==> src/rtl/sync_receiver_if.sv <==
// Signal bundle between the remote sync line / control registers and sync_receiver.
interface sync_receiver_if;
  logic        sync_in;
  logic [15:0] timeout_reg;
  logic        rearm;
  logic        start_strobe;
  logic        sync_locked;
  logic        sync_timeout;
  logic        sync_lost;
  logic [15:0] arrival_time;

  modport master (
    output sync_in, timeout_reg, rearm,
    input  start_strobe, sync_locked, sync_timeout, sync_lost, arrival_time
  );

  modport slave (
    input  sync_in, timeout_reg, rearm,
    output start_strobe, sync_locked, sync_timeout, sync_lost, arrival_time
  );
endinterface

==> src/rtl/sync_receiver.sv <==
// Start-sync receiver: synchronizes and debounces the remote sync line, strobes once on
// the qualified rising edge after arming, and reports arrival time, timeout and loss of sync.
module sync_receiver #(
  parameter int unsigned FILTER_LEN = 4
) (
  input  logic           clk,
  input  logic           rst,
  sync_receiver_if.slave bus
);

  typedef enum logic [1:0] {
    WAIT_LOW,
    ARMED,
    LOCKED,
    TIMEOUT
  } state_t;

  localparam logic [3:0] CNT_MAX = 4'(FILTER_LEN - 1);

  logic        s1;
  logic        s2;
  logic        filt;
  logic [3:0]  cnt;

  state_t      state;
  state_t      state_d;
  logic [15:0] elapsed;
  logic [15:0] elapsed_d;
  logic [15:0] tmo;
  logic [15:0] tmo_d;
  logic [15:0] arrival;
  logic [15:0] arrival_d;
  logic        strobe;
  logic        strobe_d;
  logic        locked;
  logic        locked_d;
  logic        timed_out;
  logic        timed_out_d;
  logic        lost;
  logic        lost_d;

  // The filtered level starts high so a line already asserted at reset never looks like a new edge.
  // NOTE: clocked state uses non-blocking assignments so every flop samples pre-edge values.
  always_ff @(posedge clk or negedge rst) begin
    if (!rst) begin
      s1   <= 1'b0;
      s2   <= 1'b0;
      filt <= 1'b1;
      cnt  <= '0;
    end else begin
      s1 <= bus.sync_in;
      s2 <= s1;
      if (s2 != filt) begin
        if (cnt == CNT_MAX) begin
          filt <= s2;
          cnt  <= '0;
        end else begin
          cnt <= cnt + 4'd1;
        end
      end else begin
        cnt <= '0;
      end
    end
  end

  // NOTE: every signal written here gets a default first, so no path can infer a latch.
  always_comb begin
    state_d     = state;
    elapsed_d   = elapsed;
    tmo_d       = tmo;
    arrival_d   = arrival;
    strobe_d    = 1'b0;
    locked_d    = locked;
    timed_out_d = timed_out;
    lost_d      = lost;

    if (bus.rearm) begin
      state_d     = WAIT_LOW;
      elapsed_d   = '0;
      arrival_d   = '0;
      locked_d    = 1'b0;
      timed_out_d = 1'b0;
      lost_d      = 1'b0;
    end else begin
      case (state)
        WAIT_LOW: begin
          if (!filt) begin
            state_d   = ARMED;
            elapsed_d = '0;
            tmo_d     = bus.timeout_reg;
          end
        end
        ARMED: begin
          if (elapsed != 16'hFFFF) elapsed_d = elapsed + 16'd1;
          // An edge arriving in the last allowed cycle still wins over the timeout.
          if (filt) begin
            state_d   = LOCKED;
            strobe_d  = 1'b1;
            locked_d  = 1'b1;
            arrival_d = elapsed;
          end else if ((tmo != 16'd0) && (elapsed == tmo - 16'd1)) begin
            state_d     = TIMEOUT;
            timed_out_d = 1'b1;
          end
        end
        LOCKED: begin
          if (!filt) lost_d = 1'b1;
        end
        TIMEOUT: begin
          state_d = TIMEOUT;
        end
        default: begin
          state_d = WAIT_LOW;
        end
      endcase
    end
  end

  always_ff @(posedge clk or negedge rst) begin
    if (!rst) begin
      state     <= WAIT_LOW;
      elapsed   <= '0;
      tmo       <= '0;
      arrival   <= '0;
      strobe    <= 1'b0;
      locked    <= 1'b0;
      timed_out <= 1'b0;
      lost      <= 1'b0;
    end else begin
      state     <= state_d;
      elapsed   <= elapsed_d;
      tmo       <= tmo_d;
      arrival   <= arrival_d;
      strobe    <= strobe_d;
      locked    <= locked_d;
      timed_out <= timed_out_d;
      lost      <= lost_d;
    end
  end

  assign bus.start_strobe = strobe;
  assign bus.sync_locked  = locked;
  assign bus.sync_timeout = timed_out;
  assign bus.sync_lost    = lost;
  assign bus.arrival_time = arrival;

endmodule
==> src/flat_wrapper.sv <==
// flat-port wrapper written by rule: the top's interface ports become plain ports
module sync_receiver_flat 
#(
  parameter int unsigned FILTER_LEN = 4
)
  (clk, rst, bus_sync_in, bus_timeout_reg, bus_rearm, bus_start_strobe, bus_sync_locked, bus_sync_timeout, bus_sync_lost, bus_arrival_time);
  sync_receiver_if bus_i ();
  input  logic clk;
  input  logic rst;
  input wire logic [$bits(bus_i.sync_in)-1:0] bus_sync_in;
  input wire logic [$bits(bus_i.timeout_reg)-1:0] bus_timeout_reg;
  input wire logic [$bits(bus_i.rearm)-1:0] bus_rearm;
  output wire logic [$bits(bus_i.start_strobe)-1:0] bus_start_strobe;
  output wire logic [$bits(bus_i.sync_locked)-1:0] bus_sync_locked;
  output wire logic [$bits(bus_i.sync_timeout)-1:0] bus_sync_timeout;
  output wire logic [$bits(bus_i.sync_lost)-1:0] bus_sync_lost;
  output wire logic [$bits(bus_i.arrival_time)-1:0] bus_arrival_time;
  assign bus_i.sync_in = bus_sync_in;
  assign bus_i.timeout_reg = bus_timeout_reg;
  assign bus_i.rearm = bus_rearm;
  assign bus_start_strobe = bus_i.start_strobe;
  assign bus_sync_locked = bus_i.sync_locked;
  assign bus_sync_timeout = bus_i.sync_timeout;
  assign bus_sync_lost = bus_i.sync_lost;
  assign bus_arrival_time = bus_i.arrival_time;
  sync_receiver #(.FILTER_LEN(FILTER_LEN)) u_core (.clk(clk), .rst(rst), .bus(bus_i));
endmodule
==> config.mk <==
export PLATFORM = asap7
export DESIGN_NAME = sync_receiver_flat
export DESIGN_NICKNAME = d
export VERILOG_FILES = /design/src/rtl/sync_receiver_if.sv /design/src/rtl/sync_receiver.sv /design/src/flat_wrapper.sv
export SDC_FILE = /design/constraint.sdc
export NUM_CORES = 1
export LEC_CHECK = 0
export BUFFER_PORTS_ARGS = -buffer_cell BUFx2_ASAP7_75t_R
export CORE_UTILIZATION = 59
export CORNER = TC
export CTS_CLUSTER_DIAMETER = 15
export DETAILED_ROUTE_END_ITERATION = 6
export GPL_ROUTABILITY_DRIVEN = 0
export PLACE_DENSITY = 0.86
export SYNTH_ARGS = -nofsm -noshare
export SYNTH_HDL_FRONTEND = slang
export SYNTH_SLANG_ARGS = --single-unit
==> constraint.sdc <==
# times in ps, capacitances in fF
create_clock -name clk -period 380 [get_ports clk]
set_input_delay 19 -clock clk [delete_from_list [all_inputs] [get_ports clk]]
set_output_delay 19 -clock clk [all_outputs]
set_load 5 [all_outputs]
[Word level (Yosys, flattened, before mapping)]
Cells that the tools add are included.
Widths: inputs -> output; s select.
Operators by class
  $add $sub $neg: 3
  equal/unequal tests: 11
  mux-type cells: 27
  bitwise gates (word level): 2
  reductions and logical operators: 16
Operators by type and width (count)
  $mux 16: 6
  $pmux 16 s2: 1
  $add 16x1->16 const B: 1
  $eq 16x16->1: 1
  $ne 16x16->1 const B: 1
  $reduce_bool 16->1: 1
  $sub 16x1->16 const B: 1
  $mux 1: 13
  $reduce_and 3->1: 4
  $mux 2: 4
  $mux 4: 2
  $reduce_bool 2->1: 4
  $pmux 2 s3: 1
  $reduce_and 2->1: 3
  $add 4x1->4 const B: 1
  $eq 2x2->1 const B: 2
  $eq 4x2->1 const B: 1
  $ne 4x2->1 const B: 1
  $reduce_bool 4->1: 1
  $ne 3x2->1 const B: 1
  $ne 3x3->1 const B: 1
  $reduce_bool 3->1: 1
  $eq 2x1->1 const B: 1
  $logic_not 2->1: 1
  other kinds (4): 5
Storage, ports and cells
  register bits: 61
  input port bits: 20
  output and inout port bits: 20
  logic and storage cells: 71

[Depth between registers and ports, before layout]
Gate-level depths: netlist of the first run.
  depth after elaboration: 7
  depth in mapped cells: 8
  depth with buffers taken out: 6

[Worst setup path before layout of the first run]
OpenSTA, ideal clock, no wires.
  kind: register to register
  from: register u_core.tmo[4]
  to: register u_core.timed_out, in the netlist u_core.bus.sync_timeout
  setup time: 26.9 ps
  arrival: 313.5 ps
  required time: 353.1 ps
  path slack: 39.5 ps
  cell stages (with the launch flop): 8
  path buffers: 1
  period minus slack after synthesis: 340.5 ps
  path through: DFFASRHQNx1 BUFx2 AND5x2 AND5x1 XNOR2x2 OR4x1 OR5x1 OAI21x1
On the way
  cells in the longest elaborated chain, start to end: 5
  elaborated cells on any way between the ends: 6
  classes of those cells: 1 x add/sub; 1 x eq/ne; 4 x reduce/logical
Ends and longest elaborated chain
  start: declaration: line sync_receiver.sv:29  | logic [15:0] tmo;
  start signal: assignment: line sync_receiver.sv:132  | tmo <= tmo_d;
  $sub 16x1->16: line sync_receiver.sv:101  | end else if ((tmo != 16'd0) && (elapsed == tmo - 16'd1)) begin
  $eq 16x16->1: line sync_receiver.sv:101
  $logic_and 1x1->1 *: line sync_receiver.sv:101
  $reduce_bool 2->1 (no source line) *
  $reduce_and 3->1 (no source line) *
  end signal: assignment: line sync_receiver.sv:136  | timed_out <= timed_out_d;
  end: declaration: line sync_receiver.sv:37  | logic timed_out;
Mark *: on every way between the ends. The rest lies on a longest branch, timed or not.
A chain may end at the register's enable or synchronous reset.

[Worst setup path after layout of the first run]
  from: register u_core.tmo[0]
  to: register u_core.timed_out, in the netlist u_core.bus.sync_timeout
Same word-level chain as after synthesis.

==> flow_summary.toml, run 1 <==
[sta]
hold_viol_final = 0
skew_ps = 6.80
tightest_slew_ps = 201
setup_viol_count_final = 0
fin_crit_sh_pct = 96.1
fmax_mhz = 2740
fin_setup_tns_ps = 0
finalCriticalPeriod_ps = 365
relSlewSlack_pct = 37.2
maxSlewViolCount = 0
rsz0062_at_grt = "no"

[logic_synthesis]
yosys-top-cells-count = "61 x DFFASRHQNx1, 50 x INVx1, 34 x AO21x1"
synth_area_sq_um = 50.9
syn_area_per_cell_sq_um = 0.147
synth_top_area_share_pct = 45.5
synth_top_cell_by_area = "DFFASRHQNx1"
synth-adder-area-share_pct = 0
synth-xor-area-share_pct = 7.88
synth.distinct_cells = 38
syn_inst = 347
synth.most_common_cell = "DFFASRHQNx1"
synth-simple-area-share_pct = 20.4
synthFlopType = "DFFASRHQNx1"
synthTopCellsByArea = "DFFASRHQNx1 45%, XNOR2x2 6.0%, AO21x1 5.8%"
synth_compound_gate_area_share_pct = 17.7
ys_seq_elements = 61
yosysSeqAreaShare_pct = 45.5
async_reset_ff_share_pct = 100
synth_comb_area_leader = "simple AND/OR/NAND/NOR gates"
synth_warnings = 1

[floorplanning]
start_util_pct = 60.0
io_pins = 40
die_h_um = 11.3
rows = 34
fp.dieW_um = 11.3
core-area_sq_um = 84.8
die_area_sq_um = 127

[cts]
cts_tree = "done"
cts-buffers-inserted = 9
ctsHtreeMaxLevel = 3
cts_setup_buffers = 0
clk_path_buf_depth = 2
clk_latency_ps = 64
clock_sinks = 61
clk_pin_slew_ps = 34
root_buffer = "BUFx2"

[global_route]
grt_usage_pct = 9.09
grt_pass1_vias = 3316
grt_pass1_wl_mm = 1.48
grt_max_degree = 44
grt-ovfl-total = 0

[worst_hold_path]
hold_class = "in2reg"
hold_path_end = "u_core.tmo[2]$_DFFE_PN0P_"
min_from = "bus_timeout_reg[2]"
min_path_cells = 4

[power_and_ir_drop]
total_power_mw = 0.669
vdd_drop_max_uv = 3390
p_leak_nw = 42.7
power_density_nw_per_um2 = 10700

[route]
ant_nets = 0
via_count = 3564
wl_m2_um = 319
vias_per_cell = 6.33
first_pass_iters = 3
wl_m4_um = 90
dr_wl_m3_um = 448
wl_per_cell_um = 1.57
drt_iter0_drc = 93
routed_wl_um = 883
drc = 0

[placement]
port-buffer-count = 39
dpl.cell_count = 506
hpwlAfterDp_um = 632

[final_layout]
drive_gt1_share_pct = 33.7
n_antenna_cell = 0
fillCellCount = 409
fin_util_pct = 73.5
synthToLayoutAreaGrowth_pct = 22.5
fin_cells = 563
fin_nets = 511

[setup_path]
cp.arrival_ps = 407
cp_data_required_time_ps = 422
crit_fanout = 10
critPathCaptureType = "flip-flop"
r2r_start = "u_core.tmo[0]$_DFFE_PN0P_"
rr_worst_depth = 6
r2r_slack_ps = 15
critical_path_class = "reg2reg"
start_kind = "flip-flop"
r2r_end = "u_core.bus.sync_timeout$_DFFE_PN0P_"

[outcome]
outcome = "completed"

[flow_run]
cap_violations = 0
## routing by layer
layer	up-vias	track usage, %	share of wire (%)
M1	1400	-	-
M4	27	3.00	10
M7	-	0	0
M3	194	18.0	51
M6	0	0	0
M2	1943	20.7	36
M5	0	2.92	2.7
## per-stage QoR
step | hold WS, ps | worst slack, ps | instance area, sq um
after floorplan | -7.67 | 39.5 | 53.5
after detailed placement | 24.5 | 19.8 | 57.7
after global routing | 0.198 | 7.77 | 62.3
after global placement | 24.4 | 26.0 | 57.7
after CTS | 2.34 | 18.0 | 61.9
final | 4.88 | 14.7 | 62.3
## report_power, final
part / internal [mW] / switching [mW]
Sequential: 0.182 / 0.0505
Combinational: 0.157 / 0.145
Clock: 0.0653 / 0.0690
## critical path: stages (launching register included)
cell	delay, ps
DFFASRHQNx1	82
AND4x1	71
AND5x1	53
XNOR2x2	36
OR4x1	38
OR5x1	51
OAI21x1	10
## state kept, by name (all words and copies together) (netlist names), 2 cells and up
signal,flops
u_core.tmo,16
u_core.state,2
u_core.elapsed,16
u_core.cnt,4
u_core.bus.arrival_time,16
## kinds of logic (layout without fill, tap and decap cells)
family	count (synthesis)	count (layout)
other	1	61
DFF	61	61
and+or+nand+nor	105	105
AOI/OAI and AO/OA	80	80
xor gates and xnor gates	25	25
buffers and inverters	75	163
## repair_timing
action	CTS	global route
hold buffers	36	6
gates resized for setup	0	0
endpoints found under the setup margin	0	0
endpoints found under the hold margin	60	6
## layout by cell type, fill, tap and decap left out, types with 6 or more instances in the layout
| cell type | instances |
|---|---|
| DFFASRHQNx1 | 61 |
| AND2x2 | 7 |
| AO21x1 | 34 |
| TIEHIx1 | 61 |
| OR3x1 | 7 |
| OAI21x1 | 9 |
| OAI22x1 | 16 |
| BUFx2 | 90 |
| NOR2x1 | 29 |
| INVx1 | 50 |
| XOR2x2 | 6 |
| OA21x2 | 6 |
| OR4x1 | 6 |
| BUFx3 | 17 |
| AND3x1 | 17 |
| XNOR2x2 | 19 |
| AND4x1 | 14 |
## final cells by class
class                      instances  area, sq um  area share, %
multi-input combinational        210         23.4           37.5
sequential                        61         23.1           37.1
timing repair buffer              98         7.39           11.9
tie                               61         2.67           4.28
inverter                          50         2.19           3.51
tap                               68         1.98           3.18
clock buffer                      13         1.41           2.27
clock inverter                     2        0.160          0.257
## worst max-delay path by stage
stage / startpoint / end / slack, ps / cells after the start
2_1_floorplan: u_core.tmo[4]$_DFFE_PN0P_ / u_core.bus.sync_timeout$_DFFE_PN0P_ / 40 / 7
3_3_place_gp: u_core.tmo[0]$_DFFE_PN0P_ / u_core.state[1]$_DFFE_PN0P_ / 26 / 6
3_5_place_dp: u_core.tmo[0]$_DFFE_PN0P_ / u_core.bus.sync_timeout$_DFFE_PN0P_ / 20 / 6
4_1_cts: u_core.tmo[0]$_DFFE_PN0P_ / u_core.bus.sync_timeout$_DFFE_PN0P_ / 18 / 6
5_1_grt: u_core.tmo[0]$_DFFE_PN0P_ / u_core.bus.sync_timeout$_DFFE_PN0P_ / 8 / 6
6_report: u_core.tmo[0]$_DFFE_PN0P_ / u_core.bus.sync_timeout$_DFFE_PN0P_ / 15 / 6
Note: power is estimated with default switching activity, not from simulation.
==> run 2, diff against run 1 <==
Settings changed: ABC_AREA set to 1, CORE_UTILIZATION 59 to 60, PLACE_DENSITY 0.86 to 0.87.
==> run 2 against run 1 <==
Net effect:
- clock-buffer cell count stayed put
- global-route usage is 0.57 points higher
- fmax is 3.8% higher
- sequential power is 3% lower
- critical endpoint unchanged
- via count is 10% higher
- largest cell class unchanged
- non-clock buffer count is 1 higher
==> flow_summary.toml, run 2 <==
[route]
dr_wl_m3_um = 556
drt_iter0_drc = 74
wl_m4_um = 86
vias_per_cell = 6.34
first_pass_iters = 3
ant_nets = 0
drc = 0
wl_per_cell_um = 1.62
via_count = 3935
wl_m2_um = 315
routed_wl_mm = 1.00

[cts]
clk_pin_slew_ps = 34
cts_setup_buffers = 0
cts-buffers-inserted = 9
cts_tree = "done"
ctsHtreeMaxLevel = 3
clk_latency_ps = 64
clk_path_buf_depth = 2
clock_sinks = 61
root_buffer = "BUFx2"

[power_and_ir_drop]
p_leak_nw = 45.0
vdd_drop_max_uv = 3630
total_power_mw = 0.776
power_density_nw_per_um2 = 11600

[sta]
setup_viol_count_final = 0
fin_crit_sh_pct = 92.6
rsz0062_at_grt = "no"
hold_viol_final = 0
relSlewSlack_pct = 52.3
tightest_slew_ps = 153
fin_setup_tns_ps = 0
skew_ps = 5.97
maxSlewViolCount = 0
fmax_mhz = 2840
finalCriticalPeriod_ps = 352

[final_layout]
fin_util_pct = 77.2
drive_gt1_share_pct = 30.6
finalInstanceArea_sq_um = 66.9
final_common_cell = "BUFx2"
fin_nets = 568
synthToLayoutAreaGrowth_pct = 23.2
final_cell_mix = "96 x BUFx2, 68 x INVx1, 61 x DFFASRHQNx1, 61 x TIEHIx1, 46 x NOR2x1"
n_antenna_cell = 0

[logic_synthesis]
synth_area_sq_um = 54.3
synth.most_common_cell = "INVx1"
synth_top_cell_by_area = "DFFASRHQNx1"
synth_top_area_share_pct = 42.6
synthTopCellsByArea = "DFFASRHQNx1 43%, NOR2x1 7.4%, NAND2x1 7.1%"
async_reset_ff_share_pct = 100
syn_inst = 391
syn_area_per_cell_sq_um = 0.139
yosys-top-cells-count = "68 x INVx1, 61 x DFFASRHQNx1, 46 x NOR2x1"
synthFlopType = "DFFASRHQNx1"
yosysSeqAreaShare_pct = 42.6
synth_warnings = 1
ys_seq_elements = 61
synth.distinct_cells = 30

[placement]
port-buffer-count = 39
postPlaceCellArea_sq_um = 61.9
hpwlAfterDp_um = 721

[setup_path]
crit_family = "simple AND/OR/NAND/NOR gates"
crit_fanout = 8
cpPeakStageDelay_ps = 82
cp.arrival_ps = 397
critical_path_class = "reg2reg"
critPathCaptureType = "flip-flop"
crit_chain = "NAND2x2 -> NOR2x2 -> NAND2x2 -> NOR2x1 -> XOR2x2 -> XOR2x2 -> AND4x1 -> NAND2x1 -> OAI21x1"
path_buf_inv = 0
start_kind = "flip-flop"
cp_data_required_time_ps = 425
cpMaxStageDelayCell = "DFFASRHQNx1"

[global_route]
grt_usage_pct = 9.67
grt-ovfl-total = 0
grt_max_degree = 39
grt_pass1_vias = 3807
grt_pass1_wl_mm = 1.68

[floorplanning]
die_h_um = 11.5
rows = 34
start_util_pct = 62.6
io_pins = 40
die_area_sq_um = 133
core-area_sq_um = 86.8
fp.dieW_um = 11.5

[worst_hold_path]
hold_class = "in2reg"

[outcome]
outcome = "completed"

[flow_run]
cap_violations = 0
-- run 2: final cells by class --
class                      instances  area (sq um)
multi-input combinational        246          27.0
sequential                        61          23.1
fill                             410          19.8
timing repair buffer              99          7.41
inverter                          70          3.09
tie                               61          2.67
tap                               68          1.98
clock buffer                      13          1.34
clock inverter                     3         0.292
-- run 2: worst paths after layout --
check / slack (ps) / to / from / depth (start not counted)
setup / recovery: 28 / u_core.bus.sync_timeout$_DFFE_PN0P_ / u_core.tmo[1]$_DFFE_PN0P_ / 9
hold / removal: 4 / u_core.tmo[15]$_DFFE_PN0P_ / bus_timeout_reg[15] / 4
setup reg to reg: 28 / u_core.bus.sync_timeout$_DFFE_PN0P_ / u_core.tmo[1]$_DFFE_PN0P_ / 9
hold reg to reg: 46 / u_core.s2$_DFF_PN0_ / u_core.s1$_DFF_PN0_ / 1
max in group asynchronous: 307 / u_core.filt$_DFFE_PN1P_ / rst / 4
min in group asynchronous: 9 / u_core.bus.arrival_time[6]$_DFFE_PN0P_ / rst / 4
-- run 2: where the power goes --
part           total [mW]  internal [mW]  switching [mW]
clock               0.137         0.0634          0.0733
sequential          0.226          0.184          0.0425
combinational       0.413          0.171           0.242
-- run 2: cells by family after synthesis --
kind of cell | synth area share [%]
buf+inv | 7.57
other cells | 0.0805
simple gates | 24.9
flops | 42.6
xor+xnor | 7.68
compound gates | 17.2
-- run 2: routing by layer --
metal / track usage [%] / up-vias / share of wire (%)
M1: - / 1511 / -
M2: 19.3 / 2147 / 31
M3: 21.3 / 229 / 55
M4: 2.18 / 46 / 8.6
M5: 4.17 / 2 / 4.5
M6: 0 / 0 / 0
M7: 0 / - / 0
-- run 2: timing repair --
action,CTS,global route
gates resized for setup,0,0
hold buffers,42,5
endpoints found under the hold margin,44,5
setup endpoints to repair,0,0
-- run 2: worst reg2reg max path, delay by kind of cell (launching register included) --
family	cells	stage delay, ps
compound gates	1	12
xor+xnor	2	70
flops	1	82
simple gates	6	170
-- run 2: metrics by stage --
stage | std cells | hold slack, ps | setup WS [ps]
3_5_place_dp | 558 | 24.6 | 33.7
4_1_cts | 616 | 1.04 | 31.4
6_report | 621 | 3.95 | 28.1
5_1_grt | 621 | 0.241 | 16.1
3_3_place_gp | 558 | 24.5 | 40.3
2_1_floorplan | 451 | -7.67 | 40.4
